--- src/rtl/fetch_controller.sv ---
// fetch_controller
//   Owns the fetch PC. It requests instruction words from instruction memory
//   over a req/ack handshake and hands each word to decode over a
//   valid/ready handshake. It also applies jump/branch redirects and handles
//   halt and resume.
//
//   Ports
//     clk, reset          rising-edge clock, async active-low reset
//     start               begin fetching (IDLE) or resume (HALTED)
//     halt_req            stop at the next instruction boundary (sticky)
//     redirect_valid/addr jump/branch target
//     imem_req/addr       memory read request, address = pc
//     imem_ack/rdata      memory read complete, read data
//     instr_valid/ready   handshake to decode
//     instr_out/pc        delivered word and the address it came from
//     pc                  current fetch PC
//     halted              high while in HALTED
//
//   state   | meaning
//   --------+-----------------------------------------------
//   IDLE    | after reset, waiting for start
//   FETCH   | imem_req raised at pc, waiting for imem_ack
//   HOLD    | word presented to decode, waiting for instr_ready
//   HALTED  | stopped at an instruction boundary, pc retained
module fetch_controller #(
  parameter int                 ADDR_W     = 8,
  parameter int                 INSTR_W    = 16,
  parameter logic [ADDR_W-1:0]  START_ADDR = '0
) (
  input  logic               clk,
  input  logic               reset,
  input  logic               start,
  input  logic               halt_req,
  input  logic               redirect_valid,
  input  logic [ADDR_W-1:0]  redirect_addr,
  output logic               imem_req,
  output logic [ADDR_W-1:0]  imem_addr,
  input  logic               imem_ack,
  input  logic [INSTR_W-1:0] imem_rdata,
  output logic               instr_valid,
  input  logic               instr_ready,
  output logic [INSTR_W-1:0] instr_out,
  output logic [ADDR_W-1:0]  instr_pc,
  output logic [ADDR_W-1:0]  pc,
  output logic               halted
);

  typedef enum logic [1:0] {S_IDLE, S_FETCH, S_HOLD, S_HALTED} state_t;

  state_t             state, state_nxt;
  logic               halt_pend;
  logic               redir_pend;
  logic [ADDR_W-1:0]  redir_addr;

  always_ff @(posedge clk or negedge reset) begin
    if (!reset) state <= S_IDLE;
    else        state <= state_nxt;
  end

  always_comb begin
    state_nxt = state;
    case (state)
      S_IDLE:   if (start) state_nxt = S_FETCH;
      S_FETCH:  begin
        // A redirect seen now or while waiting turns the returned word into
        // a discard, so we go straight back to fetching.
        if (imem_ack) begin
          if (redirect_valid || redir_pend) state_nxt = S_FETCH;
          else                              state_nxt = S_HOLD;
        end
      end
      S_HOLD:   begin
        if (redirect_valid)   state_nxt = S_FETCH;
        else if (instr_ready) state_nxt = (halt_pend || halt_req) ? S_HALTED : S_FETCH;
      end
      S_HALTED: if (start) state_nxt = S_FETCH;
      default:  state_nxt = S_IDLE;
    endcase
  end

  always_comb begin
    imem_req    = 1'b0;
    instr_valid = 1'b0;
    halted      = 1'b0;
    case (state)
      S_FETCH:  imem_req    = 1'b1;
      S_HOLD:   instr_valid = 1'b1;
      S_HALTED: halted      = 1'b1;
      default:  ;
    endcase
  end

  assign imem_addr = pc;

  always_ff @(posedge clk or negedge reset) begin
    if (!reset) begin
      pc         <= START_ADDR;
      instr_out  <= '0;
      instr_pc   <= '0;
      redir_pend <= 1'b0;
      redir_addr <= '0;
    end else begin
      case (state)
        S_FETCH: begin
          if (imem_ack) begin
            redir_pend <= 1'b0;
            if (redirect_valid) begin
              pc <= redirect_addr;
            end else if (redir_pend) begin
              pc <= redir_addr;
            end else begin
              instr_out <= imem_rdata;
              instr_pc  <= pc;
              pc        <= pc + ADDR_W'(1);
            end
          end else if (redirect_valid) begin
            // The outstanding request must still complete, so only
            // remember the target. A later redirect overwrites it.
            redir_pend <= 1'b1;
            redir_addr <= redirect_addr;
          end
        end
        S_HOLD: begin
          if (redirect_valid) pc <= redirect_addr;
        end
        default: ;
      endcase
    end
  end

  // The flag clears only when the controller actually enters HALTED. It
  // therefore survives a halt that coincides with a redirect.
  always_ff @(posedge clk or negedge reset) begin
    if (!reset) begin
      halt_pend <= 1'b0;
    end else if (state != S_HALTED && state_nxt == S_HALTED) begin
      halt_pend <= 1'b0;
    end else if (halt_req && (state == S_FETCH || state == S_HOLD)) begin
      halt_pend <= 1'b1;
    end
  end

endmodule

--- config.mk ---
export PLATFORM = ihp-sg13g2
export DESIGN_NAME = fetch_controller
export DESIGN_NICKNAME = d
export VERILOG_FILES = /design/src/rtl/fetch_controller.sv
export SDC_FILE = /design/constraint.sdc
export NUM_CORES = 1
export LEC_CHECK = 0
export BUFFER_PORTS_ARGS = -buffer_cell sg13g2_buf_2
export CELL_PAD_IN_SITES_DETAIL_PLACEMENT = 0
export CELL_PAD_IN_SITES_GLOBAL_PLACEMENT = 1
export CORE_MARGIN = 20
export CORE_UTILIZATION = 36
export CTS_BUF_LIST = sg13g2_buf_2 sg13g2_buf_4 sg13g2_buf_8
export DETAILED_ROUTE_END_ITERATION = 12
export GPL_TIMING_DRIVEN = 0
export PLACE_DENSITY = 0.74
export SYNTH_ARGS = -nofsm -noshare
export SYNTH_HDL_FRONTEND = slang
export SYNTH_SLANG_ARGS = --single-unit
--- constraint.sdc ---
create_clock -name clk -period 1.79 [get_ports clk]
set_input_delay 0.358 -clock clk [delete_from_list [all_inputs] [get_ports clk]]
set_output_delay 0.358 -clock clk [all_outputs]
set_load 0.005 [all_outputs]
======== Word-level counts from Yosys, hierarchy flattened ========
Cells that the tools add are included.
storage, ports and cells
  word-level logic and storage cells ...... 51
  bits of input ports ..................... 31
  register bits ........................... 44
  output and inout bits ................... 43
cells by class
  muxes and demuxes ....................... 19
  reduce and logical (&&, ||, !) cells .... 14
  add/subtract/negate cells ............... 1
  equal/unequal tests ..................... 7
  bitwise gates (word level) .............. 3
operators with widths
  operator             count
  $mux 8               4
  $pmux 8 s2           1
  $mux 2               6
  $add 8x1->8 const B  1
  $mux 1               7
  $eq 2x2->1 const B   3
  $ne 2x2->1 const B   3
  $pmux 2 s3           1
  $reduce_and 3->1     2
  $reduce_bool 2->1    3
  $reduce_and 4->1     1
  $logic_or 1x1->1     3
  $not 1->1            3
  $eq 2x1->1 const B   1
  $logic_and 1x1->1    2
  $logic_not 2->1      1
  $reduce_and 2->1     1
  $reduce_or 2->1      1

======== Depth between registers and ports, before layout ========
Gate-level depths: netlist (run 1).
  word-level depth ........................ 8
  gate-level depth with buffers ........... 7
  gate-level depth less buffers ........... 4

======== Least setup slack after synthesis (run 1) ========
Ideal clock, no wire load.
  path type ............................... input port to flip-flop
  start point ............................. input port imem_ack
  end point ............................... register instr_pc[1]
  arrival ................................. 1.055 ns
  library setup time ...................... 0.122 ns
  required time ........................... 1.668 ns
  path slack .............................. 0.613 ns
  buffers on the path ..................... 3
  cell stages on the path ................. 7
  cells stage by stage .................... nor2b_1 > and2_1 > buf_8 > and2_1 > buf_8 > buf_16 > mux2_1
between the ends
  cells in the longest elaborated chain, start to end .. 1
ends and longest elaborated chain
  what                               RTL line  RTL
  start: declaration                 38        input logic imem_ack,
  $reduce_and 4->1 (no source line)  -
  end signal: assignment             113       instr_pc <= pc;
  end: declaration                   43        output logic [ADDR_W-1:0] instr_pc,
Every way passes these cells.
A chain may end at the register's enable or synchronous reset.

======== Final worst setup path (run 1) ========
  start point ............................. register state[1]
  end point ............................... output port halted
between the ends
  cells in the longest elaborated chain, start to end .. 2
ends and longest elaborated chain
  what                      RTL line  RTL
  start: declaration        50        state_t state, state_nxt;
  start signal: assignment  57        else state <= state_nxt;
  $eq 2x2->1                85        case (state)
  $mux 1                    85
  end: declaration          45        output logic halted
Every way passes these cells.

==> impl_metrics.toml, run 1 <==
[synthesis]
synth-seq-cells = 44
syn_area_um2 = 4126
synth_comb_area_leader = "multiplexers"
synth_compound_area_frac = 0.1103
synth-xor-area-share = 0.01407
synthMuxAreaShare = 0.1539
syn_nets = 245
synth_cell_types = 25
synthCells = 214
ys_warn_count = 1
yosysSeqAreaShare = 0.5224
ys.flop_type = "dfrbpq_1"
syn_area_per_cell_um2 = 19.28
synthSimpleGateAreaFrac = 0.1152

[finish]
antenna_cells = 0
nNetsFinal = 348
layout-drive-gt1-share = 0.2790
final_cell_mix = "73 x buf_2, 44 x dfrbpq_1, 35 x mux2_1"
area_delta_synth_final_pct = 23.09
layout_commonest_cell = "buf_2"

[detailed_routing]
top_layer_used = "Metal4"
via_count = 1880
drt_pass1_iterations = 4
drt-wirelength-per-cell_um = 27.85
drt-metal2-wl_um = 4490
dr_wl_metal3_um = 4266
antenna_left = 0
metal4WireLength_um = 127
wl_um = 8883
drt_iter0_drc = 81
vias_per_cell = 5.893
drc_errors = 0

[placement]
gp_congestion = 0.5124
io_buffers = 73
dp_slack_ps = 151.3
dpl.hpwl_um = 6989

[timing]
fin_ws_ps = 158.9
slew_viol_final = 0
fin_skew_ps = 3.080
setup_violations = 0
fmax_mhz = 613.1
max_slew_margin = 0.8797
finalCritPeriodShare = 0.9113
hold_viol = 0
fin_setup_tns_ps = 0
drv_fanout = 0
layout_min_cycle_time_ps = 1631
worstMarginPinSlew_ps = 301.7
rsz0062_at_grt = "false"

[cts]
cts_buffer_depth = 2
post-cts-setup-buffers = 0
cts_num_sinks = 44
cts_resized = 0
cts_hold_buf = 0
clk_pin_slew_ps = 40
clk_latency_ps = 230
tritoncts = "built"
cts_max_level = 3
cts_buffers = 9
clock-root-buffer = "buf_4"

[setup_path]
reg2reg_depth = 8
endpoint_kind = "output port"
path_delay_family = "buffers and inverters"
arrival_ps = 1270
cpMaxStageDelayCell = "dfrbpq_1"
rrSetupSlack_ps = 380
crit_fanout = 8
reg2reg_to = "instr_pc[7]"
critical_path_class = "reg -> out"
crit_chain = "buf_1, buf_1, buf_1, buf_1, and2_1, buf_2"
cp-start-kind = "flop"
slowest_delay_ps = 250
cp.buffers_inverters = 5
r2r_start = "state[0]"
crit_required_ps = 1430
cp_common_cell = "buf_1"

[hold_path]
worstHoldStart = "halt_pend"
min_path_type = "reg -> reg"
hold-path-cell-count = 2
hold_end = "halt_pend"

[grt]
grt_max_degree = 9
grt.overflow.total = 0
grt_pass1_vias = 2017
antenna_found_initial = 0
track_usage = 0.05729
grt_pass1_wl_um = 13610

[floorplanning]
fp-row-count = 27
start_util = 0.3794
die-area_um2 = 21630
die_h_um = 147.1
fp.dieW_um = 147.1
ios = 74
taps = 0
coreArea_um2 = 10880

[run]
cap_violations = 0

[power_and_ir_drop]
power.density_nw_per_um2 = 786.4
power_leakage_nw = 388.0
ir_drop_mv = 12.97

[outcome]
status = "completed"
worst max-delay path by stage:
stage	start	endpoint	slack (ps)	cells after the start
after global routing	state[1]	halted	60	6
after global placement	redirect_valid	imem_addr[3]	420	6
after floorplan	imem_ack	instr_pc[1]	610	7
after CTS	state[1]	halted	150	6
final	state[1]	halted	160	6
after detailed placement	imem_ack	instr_pc[7]	150	9
flip-flops by register name, summed over array words and instances, names as in the netlist:
name	flops
imem_addr	8
state	2
redir_addr	8
instr_out	16
redir_pend	1
instr_pc	8
halt_pend	1
synth_stat cells, types with 2 or more instances:
cell / count / area, um2
and2_1: 4 / 36.29
nand3_1: 2 / 18.14
a221oi_1: 6 / 87.09
a21oi_1: 6 / 54.43
nor2b_1: 6 / 54.43
nand2_1: 10 / 72.58
xnor2_1: 4 / 58.06
nand4_1: 2 / 21.77
a22oi_1: 4 / 43.39
buf_16: 2 / 90.72
nor2_1: 8 / 58.06
buf_1: 15 / 108.9
mux2_1: 35 / 635.0
inv_1: 14 / 76.20
dfrbpq_1: 44 / 2156
o21ai_1: 27 / 244.9
nor3_1: 9 / 81.65
buf_8: 3 / 70.76
a21o_1: 2 / 25.40
nand3b_1: 6 / 76.20
final cells by class:
type | count | area (um2)
fill | 663 | 5797
sequential | 44 | 2156
multi-input combinational | 136 | 1624
timing repair buffer | 92 | 800.2
buffer | 20 | 270.3
clock buffer | 9 | 130.6
inverter | 14 | 76.20
clock inverter | 4 | 21.77
metal layers:
layer | GRT usage | vias to the layer above
Metal5 | 0 | -
Metal4 | 0 | 0
Metal3 | 0.09727 | 25
Metal2 | 0.1363 | 870
Metal1 | - | 985
kinds of logic after synthesis:
| kind of cell | after synthesis |
|---|---|
| and+or+nand+nor | 52 |
| AOI/OAI and AO/OA | 45 |
| DFF | 44 |
| muxes | 35 |
| buffers and inverters | 34 |
| xor gates and xnor gates | 4 |
worst min-delay path, stage by stage, from the launching register on:
cell and delay (ps):
dfrbpq_1 180, inv_1 40, a21oi_1 50
report_power, final:
group	switching, mW	total, mW	internal, mW
combinational	0.601	1.39	0.790
sequential	0.210	2.19	1.98
clock	0.226	0.418	0.192
total	1.04	3.99	2.96
stage by stage:
step | instances | utilization | total power [mW] | instance area (um2) | hold WS, ps
final | 319 | 0.4670 | 3.994 | 5079 | 307.9
after global routing | 319 | 0.4670 | 4.249 | 5079 | 292.7
after CTS | 319 | 0.4670 | 4.048 | 5079 | 300.5
after detailed placement | 306 | 0.4530 | 3.621 | 4926 | 297.1
after global placement | 287 | 0.4403 | 3.555 | 4788 | 293.7
after floorplan | 214 | - | 2.985 | 4126 | 280.2
Power figures use the tool's default switching activity.
==> run 2: changes to the inputs <==
RECOVER_POWER = 25   (was not set)
==> impl_metrics.toml, run 2 (same netlist as run 1, synthesis figures left out) <==
[timing]
rsz0062_at_grt = "false"
layout_min_cycle_time_ps = 1631
max_slew_margin = 0.8802
fmax_mhz = 613.1
slew_viol_final = 0
hold_viol = 0
fin_ws_ps = 159.0
fin_skew_ps = 3.080
finalCritPeriodShare = 0.9112
drv_fanout = 0
fin_setup_tns_ps = 0
setup_violations = 0
worstMarginPinSlew_ps = 300.3

[floorplanning]
die_h_um = 147.1
die-area_um2 = 21630
fp.dieW_um = 147.1
taps = 0
start_util = 0.3794
ios = 74
fp-row-count = 27
coreArea_um2 = 10880

[finish]
largest_register_ffs = 16
multiInputGateArea_um2 = 1624
layout-drive-gt1-share = 0.2696
seqCellArea_um2 = 2156
nNetsFinal = 348
fillers = 664
area_delta_synth_final_pct = 22.96
antenna_cells = 0
fin_util = 0.4665
layout_commonest_cell = "buf_2"
largest-register = "instr_out"
final_cell_mix = "70 x buf_2, 44 x dfrbpq_1, 37 x buf_1"

[placement]
io_buffers = 73
gp_congestion = 0.5124
dp_slack_ps = 151.3
dpl.hpwl_um = 6989

[cts]
cts_buffers = 9
cts_resized = 0
post-cts-setup-buffers = 0
clock-root-buffer = "buf_4"
cts_buffer_depth = 2
cts_num_sinks = 44
clk_pin_slew_ps = 40
cts_hold_buf = 0
clk_latency_ps = 230
cts_max_level = 3
tritoncts = "built"

[power_and_ir_drop]
power.density_nw_per_um2 = 786.2
p_total_mw = 3.989
power_leakage_nw = 388.2
ir_drop_mv = 12.98

[setup_path]
arrival_ps = 1270
endpoint_kind = "output port"
reg2reg_depth = 8
crit_required_ps = 1430
critical_path_class = "reg -> out"
crit_fanout = 8
crit_start = "state[1]"
rrSetupSlack_ps = 380
reg2reg_to = "instr_pc[7]"
cp-start-kind = "flop"
r2r_start = "state[0]"

[detailed_routing]
drt-wirelength-per-cell_um = 27.81
metal4WireLength_um = 127
antenna_left = 0
wl_um = 8872
drt_iter0_drc = 81
drt-metal2-wl_um = 4484
dr_wl_metal3_um = 4261
drc_errors = 0
vias_per_cell = 5.893
drt_pass1_iterations = 4
via_count = 1880

[hold_path]
hold-path-cell-count = 2
min_path_type = "reg -> reg"
hold_end = "halt_pend"
worstHoldStart = "halt_pend"

[grt]
track_usage = 0.05729
grt.overflow.total = 0
grt_pass1_wl_um = 13610
grt_pass1_vias = 2017
grt_max_degree = 9
antenna_found_initial = 0

[run]
cap_violations = 0

[outcome]
status = "completed"
## run 2: worst max-delay path, cell delays in order (launching register included)
cell	delay, ps
dfrbpq_1	250
buf_1	120
buf_1	170
buf_1	140
buf_1	180
and2_1	120
buf_2	70
## run 2: power breakdown
group | internal, mW | switching (mW)
logic | 0.785 | 0.600
clock network | 0.192 | 0.226
registers | 1.98 | 0.209
total | 2.95 | 1.04
## run 2: worst max-delay path by stage
stage	endpoint	slack (ps)	depth (start not counted)
after floorplan	instr_pc[1]	610	7
after global placement	imem_addr[3]	420	6
after detailed placement	instr_pc[7]	150	9
after CTS	halted	150	6
after global routing	halted	60	6
final	halted	160	6
## run 2: cell type report
class	count	area share
clock buffers	9	0.02575
inverters	14	0.01502
multi-input cells	136	0.3201
flip-flops and latches	44	0.4249
repair buffers	92	0.1567
clock inverters	4	0.004292
plain buffers	20	0.05329
## run 2: through the flow
step	cells	hold slack (ps)	area (um2)
final	319	307.9	5073
after global routing	319	292.7	5073
after CTS	319	300.5	5079
after detailed placement	306	297.1	4926
after global placement	287	293.7	4788
after floorplan	214	280.2	4126
## run 2: metal layers
metal / GRT usage / vias to the layer above / part of all wire
Metal1: - / 985 / -
Metal2: 0.1363 / 870 / 0.51
Metal3: 0.09727 / 25 / 0.48
Metal4: 0 / 0 / 0.014
Metal5: 0 / - / 0
==> run 3: changes to the inputs <==
CORE_UTILIZATION = 40   (was 36)
PLACE_DENSITY = 0.81   (was 0.74)
==> impl_metrics.toml, run 3 (same netlist as run 1, synthesis figures left out) <==
[outcome]
status = "completed"

[timing]
rsz0062_at_grt = "false"
layout_min_cycle_time_ps = 1648
fin_skew_ps = 4.948
fin_setup_tns_ps = 0
finalCritPeriodShare = 0.9209
max_slew_margin = 0.8830
drv_fanout = 0
setup_violations = 0
slew_viol_final = 0
worstMarginPinSlew_ps = 293.3
hold_viol = 0
fmax_mhz = 606.7

[finish]
fillers = 594
seqCellArea_um2 = 2156
layout_commonest_cell = "buf_2"
nNetsFinal = 348
antenna_cells = 0
layout-drive-gt1-share = 0.2665
largest-register = "instr_out"
largest_register_ffs = 16
final_cell_mix = "69 x buf_2, 44 x dfrbpq_1, 38 x buf_1"
area_delta_synth_final_pct = 22.91
multiInputGateArea_um2 = 1624
instances_no_fill = 319

[detailed_routing]
drc_errors = 0
dr_wl_metal3_um = 3994
antenna_left = 0
drt_pass1_iterations = 4
drt-metal2-wl_um = 4704
drt-wirelength-per-cell_um = 27.79
metal4WireLength_um = 165
wl_um = 8865
drt_iter0_drc = 74
vias_per_cell = 5.787
via_count = 1846

[cts]
clock-root-buffer = "buf_4"
clk_pin_slew_ps = 50
cts_max_level = 3
cts_hold_buf = 0
cts_num_sinks = 44
clk_latency_ps = 230
cts_resized = 0
tritoncts = "built"
cts_buffers = 9
cts_buffer_depth = 2
post-cts-setup-buffers = 0

[floorplanning]
coreArea_um2 = 9954
fp-row-count = 26
taps = 0
die-area_um2 = 20040
ios = 74
start_util = 0.4145
fp.dieW_um = 141.6
die_h_um = 141.6

[setup_path]
reg2reg_depth = 8
cp-start-kind = "flop"
critical_path_class = "reg -> out"
endpoint_kind = "output port"
arrival_ps = 1290
slowest_delay_ps = 250
crit_required_ps = 1430
crit_fanout = 8
cp_common_cell = "buf_1"
crit_chain = "buf_1, buf_1, buf_1, buf_1, and2_1, buf_2"
cpMaxStageDelayCell = "dfrbpq_1"

[grt]
antenna_found_initial = 0
grt_pass1_vias = 2015
grt_max_degree = 9
grt_pass1_wl_um = 13460
grt.overflow.total = 0
track_usage = 0.06226

[hold_path]
hold-path-cell-count = 2
min_path_type = "in -> reg"

[power_and_ir_drop]
power_leakage_nw = 333.5
power.density_nw_per_um2 = 786.0
ir_drop_mv = 10.47

[run]
cap_violations = 0

[placement]
dpl.cell_count = 306
dpl.hpwl_um = 6861
io_buffers = 73
gp_congestion = 0.5086
## run 3: cell types whose count changed in the layout (fill, tap and decap cells not counted)
cell | previous run | this run
buf_1 | 37 | 38
buf_2 | 70 | 69
## run 3: through the flow
stage	util	setup WS, ps	instance area [um2]	total power, mW	hold slack, ps
2_1_floorplan	-	612.9	4126	2.985	280.2
3_3_place_gp	0.4810	438.1	4788	3.545	293.9
3_5_place_dp	0.4949	163.0	4926	3.613	304.8
4_1_cts	0.5102	147.5	5079	4.047	305.3
5_1_grt	0.5095	46.75	5071	4.235	286.0
6_report	0.5095	141.6	5071	3.986	314.5
## run 3: final cells by class
cell class | count | share of cell area
buffer | 20 | 0.05331
clock buffer | 9 | 0.02576
clock inverter | 4 | 0.004293
inverter | 14 | 0.01503
multi-input combinational | 136 | 0.3202
sequential | 44 | 0.4250
timing repair buffer | 92 | 0.1564
## run 3: report_power, final
group	switching (mW)	internal, mW
clock	0.223	0.192
sequential	0.214	1.98
combinational	0.598	0.782
total	1.04	2.95
## run 3: worst paths after layout
| kind | slack [ps] | to | start |
|---|---|---|---|
| max in group asynchronous | 880 | halt_pend | reset |
| min in group asynchronous | 590 | redir_addr[6] | reset |
| hold / removal | 310 | instr_out[15] | imem_rdata[15] |
| setup / recovery | 140 | halted | state[1] |
| setup reg to reg | 400 | instr_out[1] | state[0] |
| hold reg to reg | 320 | halt_pend | halt_pend |
## run 3: critical path: cells and delay by family, from the launching register on
kind	cells	cell delay (ps)
DFF	1	250
buffers and inverters	5	690
and+or+nand+nor	1	120
## run 3: per-layer routing
metal	part of all wire	track usage
Metal5	0	0
Metal4	0.019	0.001420
Metal3	0.45	0.09989
Metal2	0.53	0.1545
